### src/rtl/adder_pkg.sv
// adder_pkg: default sizes and the pipeline stage record shared by pipelined_adder.
package adder_pkg;
  localparam int DEF_WIDTH = 32;
  localparam int DEF_CHUNK = 8;
  localparam int REC_WIDTH = DEF_WIDTH;
  typedef struct packed {
    logic valid;
    logic carry;
    logic cmsb;
    logic [REC_WIDTH-1:0] a;
    logic [REC_WIDTH-1:0] b;
    logic [REC_WIDTH-1:0] s;
  } stage_t;
endpackage

### src/rtl/adder_chunk.sv
// adder_chunk: combinational W-bit ripple adder exposing the carry into its MSB.
module adder_chunk #(
  parameter int W = 8
) (
  input  logic [W-1:0] a,
  input  logic [W-1:0] b,
  input  logic         cin,
  output logic [W-1:0] s,
  output logic         cout,
  output logic         cmsb
);
  logic [W:0] c;
  always_comb begin
    c[0] = cin;
    for (int i = 0; i < W; i++) begin
      s[i] = a[i] ^ b[i] ^ c[i];
      c[i+1] = (a[i] & b[i]) | (c[i] & (a[i] ^ b[i]));
    end
  end
  assign cout = c[W];
  assign cmsb = c[W-1];
endmodule

### src/rtl/pipelined_adder.sv
// pipelined_adder: CHUNK-bits-per-stage pipelined adder with valid/ready flow control.
// Define ADDER_SUB_EN to add the sub port (a + ~b + 1). WIDTH is limited to adder_pkg::REC_WIDTH.
module pipelined_adder
  import adder_pkg::*;
#(
  parameter int WIDTH = DEF_WIDTH,
  parameter int CHUNK = DEF_CHUNK
) (
  input  logic             clk,
  input  logic             rst,
  input  logic             in_valid,
  output logic             in_ready,
  input  logic [WIDTH-1:0] a,
  input  logic [WIDTH-1:0] b,
  input  logic             cin,
`ifdef ADDER_SUB_EN
  input  logic             sub,
`endif
  output logic             out_valid,
  input  logic             out_ready,
  output logic [WIDTH-1:0] s,
  output logic             cout,
  output logic             ovf
);
  localparam int STAGES = WIDTH / CHUNK;
  if (CHUNK < 1 || CHUNK > WIDTH || WIDTH % CHUNK != 0 || WIDTH > REC_WIDTH) begin : g_bad
    $error("pipelined_adder: WIDTH must be a multiple of CHUNK, CHUNK <= WIDTH, WIDTH <= REC_WIDTH");
  end
  logic en;
  logic unused;
  stage_t in_rec, last;
  assign en = !last.valid || out_ready;
  assign in_ready = en;
  always_comb begin
    in_rec = '0;
    in_rec.valid = in_valid;
    in_rec.a[WIDTH-1:0] = a;
`ifdef ADDER_SUB_EN
    in_rec.b[WIDTH-1:0] = sub ? ~b : b;
    in_rec.carry = sub | cin;
`else
    in_rec.b[WIDTH-1:0] = b;
    in_rec.carry = cin;
`endif
  end
  for (genvar k = 0; k < STAGES; k++) begin : g_st
    stage_t src, nxt, r;
    logic [CHUNK-1:0] sum;
    logic co, cm;
    if (k == 0) begin : g_first
      assign src = in_rec;
    end else begin : g_next
      assign src = g_st[k-1].r;
    end
    adder_chunk #(.W(CHUNK)) u_chunk (
      .a(src.a[k*CHUNK +: CHUNK]),
      .b(src.b[k*CHUNK +: CHUNK]),
      .cin(src.carry),
      .s(sum),
      .cout(co),
      .cmsb(cm)
    );
    // everything not produced here rides along unchanged, including bubbles
    always_comb begin
      nxt = src;
      nxt.s[k*CHUNK +: CHUNK] = sum;
      nxt.carry = co;
      nxt.cmsb = cm;
    end
    always_ff @(posedge clk)
      if (rst) r <= '0;
      else if (en) r <= nxt;
  end
  assign last = g_st[STAGES-1].r;
  assign out_valid = last.valid;
  assign s = last.s[WIDTH-1:0];
  assign cout = last.carry;
  assign ovf = last.carry ^ last.cmsb;
  assign unused = ^last;
endmodule
### config.mk
export PLATFORM = ihp-sg13g2
export DESIGN_NAME = pipelined_adder
export DESIGN_NICKNAME = d
export VERILOG_FILES = /design/src/rtl/adder_pkg.sv /design/src/rtl/adder_chunk.sv /design/src/rtl/pipelined_adder.sv
export SDC_FILE = /design/constraint.sdc
export NUM_CORES = 1
export LEC_CHECK = 0
export ABC_AREA = 1
export BUFFER_PORTS_ARGS = -buffer_cell sg13g2_buf_1
export CORE_MARGIN = 20
export CORE_UTILIZATION = 40
export DETAILED_ROUTE_END_ITERATION = 6
export PLACE_DENSITY = 0.71
export REMOVE_ABC_BUFFERS = 1
export SYNTH_ARGS = -nofsm -noshare
export SYNTH_HDL_FRONTEND = slang
export SYNTH_SLANG_ARGS = --single-unit
### constraint.sdc
create_clock -name clk -period 1.2 [get_ports clk]
set_input_delay 0.18 -clock clk [delete_from_list [all_inputs] [get_ports clk]]
set_output_delay 0.18 -clock clk [all_outputs]
set_load 0.01 [all_outputs]
==> results of run 1 <==
[registers in the layout, indices dropped and copies added, names as in the netlist]
register   count
s             32
out_valid      1
g_st.r       151
cout           1
[worst max path at each step]
| stage | startpoint | end | slack, ps | depth (start not counted) |
|---|---|---|---|---|
| floorplan | out_valid | g_st[0].r[0] | -7990 | 4 |
| global placement | a[0] | g_st[0].r[7] | -40 | 17 |
| detailed placement | out_ready | g_st[1].r[5] | -80 | 8 |
| CTS | g_st[2].r[56] | s[31] | -70 | 17 |
| global route | g_st[0].r[40] | g_st[1].r[97] | -190 | 17 |
| finish | g_st[2].r[88] | s[31] | -70 | 17 |
[metrics by stage]
step / setup TNS, ps / power [W] / setup WS (ps)
CTS: -297.2 / 0.01595 / -66.92
global route: -1508 / 0.01640 / -185.8
floorplan: -1056940 / 0.009670 / -7991
global placement: -84.62 / 0.009901 / -37.64
finish: -281.1 / 0.01588 / -67.93
detailed placement: -667.4 / 0.009935 / -79.29
[what timing repair did]
item / 4_1_cts / 5_1_grt
hold buffers: 23 / 2
gates resized for setup: 17 / 40
setup buffers: 28 / 16
endpoints found under the hold margin: 22 / 2
endpoints found under the setup margin: 14 / 59
cloned: 0 / 0
pin swaps: 4 / 9
[power by group]
group          internal, W  switching (W)
Sequential         0.00885       0.000131
Clock              0.00397        0.00194
Combinational     0.000446       0.000544
[metal layers]
metal   vias up  wire length [um]  global-route usage, %  share of wire [%]
Metal3       37             11330                  10.15                 43
Metal1     3934                 -                      -                  -
Metal5        -                 0                      0                  0
Metal2     2834             15160                  15.95                 57
Metal4        0               158                      0               0.59
[cell type report]
| class | count | share of cell area, % |
|---|---|---|
| sequential | 185 | 43.34 |
| clock inverter | 7 | 0.1818 |
| inverter | 107 | 2.797 |
| clock buffer | 49 | 7.178 |
| multi-input combinational | 535 | 24.83 |
| tie | 185 | 6.407 |
| timing repair buffer | 331 | 15.26 |
[kinds of logic after synthesis]
logic type	count (synthesis)
compound gates	371
flops	185
xor+xnor	57
buf+inv	200
other cells	1
simple gates	107
[worst min-delay path, cell delays in order]
cell,delay [ps]
buf_1,60
o21ai_1,90
a21oi_1,30
[placed cells by master, fill, tap and decap left out]
cell type,netlist,routed
nand3_1,8,8
dlygate4sd3_1,0,25
nor2_2,4,4
dfrbpq_2,0,11
buf_16,0,17
buf_2,0,33
nand2_1,45,44
nor2b_2,0,1
tiehi,1,185
nand2_2,44,45
buf_4,0,11
buf_1,93,237
nor2b_1,6,5
inv_1,107,112
xnor2_1,29,29
dfrbpq_1,185,174
a21oi_2,1,5
xor2_1,28,28
buf_8,0,57
a21oi_1,186,182
inv_2,0,2
o21ai_1,184,184
==> flow_metrics.tcl, run 1 <==
set metrics [dict create \
    start_util_pct 40.96 \
    dr.pass1.iters 4 \
    die_area_um2 56110 \
    wl_per_cell_um 19.05 \
    dp_hpwl_um 19890 \
    row_count 51 \
    postRouteAntennaNets 0 \
    hold_viol 0 \
    stdcell_area_um2 20960 \
    cts_tree "done" \
    synth_top_area_cell "dfrbpq_1" \
    synthTopCellsByCount "186 x a21oi_1, 185 x dfrbpq_1, 184 x o21ai_1" \
    power_density_nw_per_um2 757.7 \
    rsz0062_at_grt "true" \
    max_freq_mhz 788.7 \
    violations "max-fanout violations, negative setup slack" \
    placed_area_um2 18480 \
    die_h_um 236.9 \
    layoutNonFillerInstCount 1399 \
    drv_cap 0 \
    clockBufferDepth 3 \
    multi_input_area_um2 5204 \
    r2r-start "g_st[2].r[88]" \
    slowest_stage "dfrbpq_2" \
    grt_use_total_pct 6.376 \
    clk_latency_ps 380 \
    syn2layout_area_growth_pct 35.18 \
    cts_buffers 49 \
    synth.distinct_cells 14 \
    synth-xor-area-share_pct 5.337 \
    yosys_warnings 1 \
    fp.dieW_um 236.9 \
    crit_family "simple AND/OR/NAND/NOR gates" \
    timing.rr.end "s[31]" \
    synth_top_area_share_pct 58.46 \
    synthTopCellsByArea "dfrbpq_1 58%, a21oi_1 11%, o21ai_1 11%, buf_1 4.4%, inv_1 3.8%" \
    min_path_cells 3 \
    grt_pass1_wl_um 42650 \
    overflow 0 \
    htreeDepth 5 \
    drive_above_1_share_pct 13.30 \
    synth_area_per_cell_um2 16.83 \
    power_leakage_nw 1188 \
    critPathMaxFanout 3 \
    antenna_found_initial 0 \
    synth_cells 921 \
    setup_viol 7 \
    antennaDiodeCount 0 \
    synth_mux_area_share_pct 0 \
    skew_ps 7.562 \
    hold_start "b[31]" \
    period_needed_ps 1268 \
    numClockSinks 185 \
    drv_fanout 1 \
    ys_seq_area_share_pct 58.46 \
    num_vias 6805 \
    synth.ff_latch_count 185 \
    path_buf_inv 0 \
    avgViaCountPerCell 4.864 \
    drt_iter0_drc 237 \
    gp_congestion 0.5202 \
    dp_cells 1282 \
    crit_type "flop to flop" \
    fin_ws_ps -67.93 \
    worstPathCellList "nor2_2, o21ai_1, nand2_2, nand2_2, nand2_2, nand2_2, nand2_2, nand2_2, nand2_2, nand2_2, nand2_2, nand2_2, nand2_2, nand3_1, nand2_2, nand2_2, a21oi_2" \
    grt_max_degree 17 \
    grt_pass1_vias 7200 \
    r2r_cells 17 \
    timing.final.crit_share_pct 105.7 \
    yosysMostFrequentCell "a21oi_1" \
    holdWs_ps 19.30 \
    synth_comb_area_leader "compound AO/OA/AOI/OAI gates" \
    path_common_cell "nand2_2" \
    register_area_um2 9083 \
    hold_path_end "g_st[0].r[63]" \
    slew_headroom_pct 92.22 \
    max-vdd-ir-drop_uv 20750 \
    taps 0 \
    core-area_um2 37850 \
    tightest_slew_ps 195.1 \
    crit_arrival_ps 1520 \
    synth_area_um2 15500 \
    cp-end-kind "flop" \
    clkTransAtPathRegs_ps 30 \
    wirelength_um 26650 \
    nets 1463 \
    min_path_type "input pin to flop" \
    clockRootBuffer "buf_8" \
    fillers 2078 \
    outcome "finished with violations" \
    regToRegSetupSlack_ps -70 \
    synth_compound_area_share_pct 21.75 \
    drv_slew 0 \
    start_kind "flop" \
    synthSimpleGateAreaFrac_pct 6.297 \
    drc 0 \
    io_pins 105 \
    post-route-util_pct 55.37 \
    io_buffers 104 \
    ys.flop_type "dfrbpq_1" \
    worstPathRequired_ps 1450 \
    slowest_delay_ps 190 \
]
Note: power is estimated with default switching activity, not from simulation.
==> run 2: changes to the inputs <==
Settings changed: ABC_AREA 1 to 0, MAX_ROUTING_LAYER set to Metal4, PLACE_DENSITY 0.71 to 0.68.
Clock period 1.2 ns to 1.54 ns, I/O delays scaled along.
==> flow_metrics.tcl, run 2 <==
set metrics [dict create \
    yosys_warnings 1 \
    critPathMaxFanout 8 \
    slowest_delay_ps 180 \
    crit_end "in_ready" \
    min_path_type "input pin to flop" \
    io_buffers 104 \
    cts_tree "done" \
    final_cell_mix "325 x nand2_1, 198 x buf_1, 187 x a21oi_1, 185 x dfrbpq_1, 185 x tiehi" \
    crit_arrival_ps 1120 \
    cts_setup_buffers 0 \
    crit_family "buffers and inverters" \
    drt_iter0_drc 312 \
    violations "max-fanout violations" \
    grt_use_total_pct 9.258 \
    r2r_cells 7 \
    largest_register_ffs 151 \
    antennaDiodeCount 0 \
    avgViaCountPerCell 5.255 \
    skew_ps 18.57 \
    dp_hpwl_um 23060 \
    ys_seq_area_share_pct 52.93 \
    rsz0062_at_grt "false" \
    r2r-start "g_st[2].r[88]" \
    gp_congestion 0.6018 \
    die_area_um2 60960 \
    power_density_nw_per_um2 571.7 \
    cp-startpoint "out_valid" \
    syn2layout_area_growth_pct 24.00 \
    cp-end-kind "output pin" \
    dp_cells 1391 \
    period_needed_ps 1350 \
    clk_latency_ps 380 \
    start_kind "flop" \
    grt_pass1_vias 8116 \
    row_count 54 \
    num_vias 7757 \
    stdcell_area_um2 21230 \
    drc 0 \
    start_util_pct 40.64 \
    path_common_cell "buf_2" \
    synth.ff_latch_count 185 \
    top_register "g_st.r" \
    drive_above_1_share_pct 5.285 \
    wirelength_um 30060 \
    io_pins 105 \
    crit_type "flop to output pin" \
    core-area_um2 42130 \
    synth_top_area_share_pct 52.93 \
    synth_top_area_cell "dfrbpq_1" \
    timing.rr.end "s[29]" \
    fin_setup_tns_ps 0 \
    wl_per_cell_um 20.37 \
    synthTopCellsByArea "dfrbpq_1 53%, nand2_1 14%, a21oi_1 9.9%, buf_1 4.1%, xnor2_1 3.4%" \
    dr.pass1.iters 4 \
    taps 0 \
    layoutNonFillerInstCount 1476 \
    nets 1540 \
    cts_buffers 49 \
    max-vdd-ir-drop_uv 17210 \
    clockRootBuffer "buf_8" \
    max_freq_mhz 740.8 \
    postRouteAntennaNets 0 \
    grt_max_degree 17 \
    fp.dieW_um 246.9 \
    die_h_um 246.9 \
    synth.distinct_cells 35 \
    drv_fanout 1 \
    synthTopCellsByCount "325 x nand2_1, 187 x a21oi_1, 185 x dfrbpq_1" \
    synth_area_um2 17120 \
    drv_slew 0 \
    clockBufferDepth 3 \
    yosysMostFrequentCell "nand2_1" \
    drv_cap 0 \
    worstPathRequired_ps 1310 \
    numClockSinks 185 \
    power_leakage_nw 1407 \
    setup_viol 0 \
    synth_area_per_cell_um2 15.58 \
    post-place-ws_ps -31.53 \
    htreeDepth 5 \
    slowest_stage "dfrbpq_1" \
    crit_cells 5 \
    worstPathCellList "nor2b_2, inv_2, buf_2, buf_2, buf_1" \
    overflow 0 \
    ys.flop_type "dfrbpq_1" \
    placed_area_um2 19210 \
    hold_viol 0 \
    tightest_slew_ps 325.6 \
    antenna_found_initial 0 \
    fin_ws_ps 190.1 \
    outcome "finished with violations" \
    synth_cells 1099 \
    fillers 2461 \
    path_buf_inv 4 \
    timing.final.crit_share_pct 87.66 \
    regToRegSetupSlack_ps 210 \
    grt_pass1_wl_um 49740 \
    clkTransAtPathRegs_ps 30 \
    slew_headroom_pct 87.01 \
    final_common_cell "nand2_1" \
]
## run 2: changes by cell type after synthesis, sizes merged, moves of 16 or more
cell	change
nor3	+19
nor2	+50
nand2	+236
xor2	-16
buf	+17
a221oi	+16
o21ai	-156
inv	-93
## run 2: repair_timing
item,in CTS,in global routing
hold buffers,3,26
pin swaps,0,0
gates resized for setup,1,4
setup endpoints to repair,1,53
hold endpoints to repair,3,26
## run 2: logic make-up after synthesis
group                     Yosys count  synth area share, %
buffers and inverters             124                5.966
xor gates and xnor gates           52                4.408
muxes                               2               0.2119
DFF                               185                52.93
AOI/OAI and AO/OA                 245                13.73
and+or+nand+nor                   490                22.71
other                               1              0.04239
## run 2: per-layer routing
metal   global-route usage (%)  part of all wire (%)  wire length, um  vias to the layer above
Metal1                       -                     -                -                     4328
Metal2                   17.70                    57            17270                     3350
Metal3                   9.898                    41            12200                       79
Metal4                       0                   2.0              588                        0
Metal5                       -                     0                0                        -
## run 2: area by class of cell
| class | count | area, um^2 | area share, % |
|---|---|---|---|
| multi-input cells | 789 | 7034 | 33.13 |
| clock buffers | 49 | 1504 | 7.084 |
| tie cells | 185 | 1343 | 6.324 |
| repair buffers | 247 | 2170 | 10.22 |
| flip-flops and latches | 185 | 9063 | 42.69 |
| clock inverters | 7 | 38.10 | 0.1795 |
| inverters | 14 | 79.83 | 0.3760 |
## run 2: report_power, final
group	internal (W)	total, W	switching (W)
clock network	0.00310	0.00461	0.00151
logic	0.000282	0.000642	0.000359
registers	0.00679	0.00689	0.000101
total	0.0102	0.0121	0.00197
## run 2: how the worst min path moves through the flow
stage,cells past startpoint,startpoint,slack [ps],endpoint
after global routing,3,b[9],20,g_st[0].r[41]
final,3,a[9],30,g_st[0].r[73]
after global placement,2,g_st[2].r[98],280,out_valid
after CTS,3,b[11],0.8,g_st[0].r[43]
after detailed placement,2,g_st[2].r[98],280,out_valid
after floorplan,2,g_st[2].r[98],260,out_valid
## run 2: through the flow
| step | util [%] | total power (W) | hold slack [ps] |
|---|---|---|---|
| 2_1_floorplan | - | 0.007301 | 263.4 |
| 3_3_place_gp | 45.57 | 0.007516 | 276.4 |
| 3_5_place_dp | 45.59 | 0.007537 | 282.9 |
| 4_1_cts | 49.37 | 0.01218 | 0.8293 |
| 5_1_grt | 50.40 | 0.01258 | 15.68 |
| 6_report | 50.40 | 0.01214 | 30.62 |
## run 2: worst min-delay path, stage by stage
cell and delay [ps]:
buf_1 50, nand2_1 30, a21oi_1 50
==> run 3: changes to the inputs <==
Settings changed: BUFFER_PORTS_ARGS -buffer_cell sg13g2_buf_1 to unset, CAP_MARGIN set to 5, DONT_BUFFER_PORTS set to 1, PLACE_DENSITY 0.68 to 0.65.
==> flow_metrics.tcl, run 3 (synthesized netlist as in run 2, its figures left out) <==
set metrics [dict create \
    outcome "finished with violations" \
    violations "negative hold slack, max-fanout violations" \
    power_w 0.01206 \
    max-vdd-ir-drop_uv 10960 \
    top_register "g_st.r" \
    slowest_delay_ps 200 \
    rsz0062_at_grt "false" \
    dr.pass1.iters 4 \
    clockBufferDepth 3 \
    antennaDiodeCount 0 \
    io_pins 105 \
    setup_viol 0 \
    cts_tree "done" \
    tightest_slew_ps 292.8 \
    critPathMaxFanout 8 \
    crit_family "buffers and inverters" \
    drt_iter0_drc 270 \
    htreeDepth 5 \
    crit_type "flop to output pin" \
    grt_pass1_wl_um 47680 \
    drv_cap 0 \
    fillers 2416 \
    path_buf_inv 4 \
    period_needed_ps 1350 \
    power_leakage_nw 1458 \
    power_density_nw_per_um2 586.5 \
    wirelength_um 28920 \
    io_buffers 0 \
    path_common_cell "buf_4" \
    wl_metal2_um 16510 \
    min_path_type "input pin to flop" \
    gp_congestion 0.6009 \
    start_util_pct 40.64 \
    numClockSinks 185 \
    multi_input_area_um2 7034 \
    postRouteAntennaNets 0 \
    avgViaCountPerCell 5.375 \
    clockRootBuffer "buf_8" \
    die_h_um 246.9 \
    row_count 54 \
    grt_use_total_pct 8.928 \
    syn2layout_area_growth_pct 20.08 \
    drv_fanout 1 \
    cp-end-kind "output pin" \
    grt_pass1_vias 7705 \
    core-area_um2 42130 \
    num_vias 7304 \
    worstPathCellList "nor2b_2, inv_1, buf_4, buf_2, buf_4" \
    nets 1423 \
    wl_per_cell_um 21.28 \
    dp_cells 1252 \
    clk_latency_ps 380 \
    dp_hpwl_um 20620 \
    worstPathRequired_ps 1310 \
    fin_setup_tns_ps 0 \
    cts_buffers 49 \
    final_common_cell "nand2_1" \
    drc 0 \
    hold_viol 108 \
    grt_max_degree 181 \
    drive_above_1_share_pct 5.519 \
    drv_slew 0 \
    slew_headroom_pct 88.32 \
    dr_wl_metal4_um 248 \
    layoutNonFillerInstCount 1359 \
    crit_arrival_ps 1120 \
    final_cell_mix "325 x nand2_1, 187 x a21oi_1, 185 x tiehi, 184 x dfrbpq_1, 63 x buf_1" \
    overflow 0 \
    wl_metal3_um 12160 \
    max_freq_mhz 740.7 \
    fp.dieW_um 246.9 \
    timing.final.crit_share_pct 87.67 \
    clkTransAtPathRegs_ps 30 \
    die_area_um2 60960 \
    skew_ps 20.77 \
    start_kind "flop" \
    slowest_stage "dfrbpq_2" \
    register_area_um2 9065 \
    antenna_found_initial 0 \
    holdWs_ps -59.20 \
    largest_register_ffs 151 \
    highest_layer "Metal4" \
    taps 0 \
]
-- run 3: cell types whose count changed in the layout (fill, tap and decap cells not counted), moves of 2 or more --
cell	before	now
dlygate4sd3_1	29	50
buf_4	1	5
buf_2	14	9
buf_1	198	63
buf_8	38	36
-- run 3: cell type report --
class                   count  share of cell area (%)
flip-flops and latches    185                   44.09
multi-input cells         789                   34.21
clock buffers              49                   7.316
repair buffers            130                   7.289
tie cells                 185                   6.530
inverters                  14                  0.3795
clock inverters             7                  0.1853
-- run 3: worst paths after layout --
kind / start / endpoint / slack [ps] / depth (start not counted)
worst max-delay path: out_valid / in_ready / 190 / 5
worst min-delay path: rst / g_st[0].r[50] / -60 / 1
worst max register to register: g_st[2].r[61] / s[31] / 220 / 6
worst min register to register: g_st[1].r[56] / g_st[2].r[56] / 270 / 2
-- run 3: repair_timing --
item                       4_1_cts  5_1_grt
resized for setup                2        5
hold buffers                    50        0
setup endpoints to repair        1        1
setup buffers                    0        1
hold endpoints to repair        50        0
-- run 3: power by group --
| group | internal [W] | switching [W] |
|---|---|---|
| logic | 0.000262 | 0.000272 |
| registers | 0.00679 | 0.000110 |
| clock network | 0.00310 | 0.00153 |
-- run 3: routing by layer --
layer / up-vias / track usage, %
Metal1: 4093 / -
Metal2: 3151 / 16.81
Metal3: 60 / 9.742
Metal4: 0 / 0.007130
Metal5: - / -
-- run 3: through the flow --
stage / area, um^2 / setup WS, ps / hold slack (ps) / utilization (%)
after detailed placement: 18170 / 163.6 / 286.2 / 43.14
final: 20560 / 189.8 / -59.20 / 48.80
after floorplan: 17510 / -7145 / 263.4 / -
after global routing: 20560 / 33.44 / 29.18 / 48.80
after CTS: 20540 / 13.23 / 5.017 / 48.75
after global placement: 18170 / 201.5 / 281.9 / 43.14
-- run 3: worst reg2reg max path, delay by kind of cell, from the launching register on --
kind             cells  stage delay, ps
AO/OA/AOI/OAI        2             310
XOR/XNOR             1             250
flip-flops           1             240
AND/OR/NAND/NOR      3             400
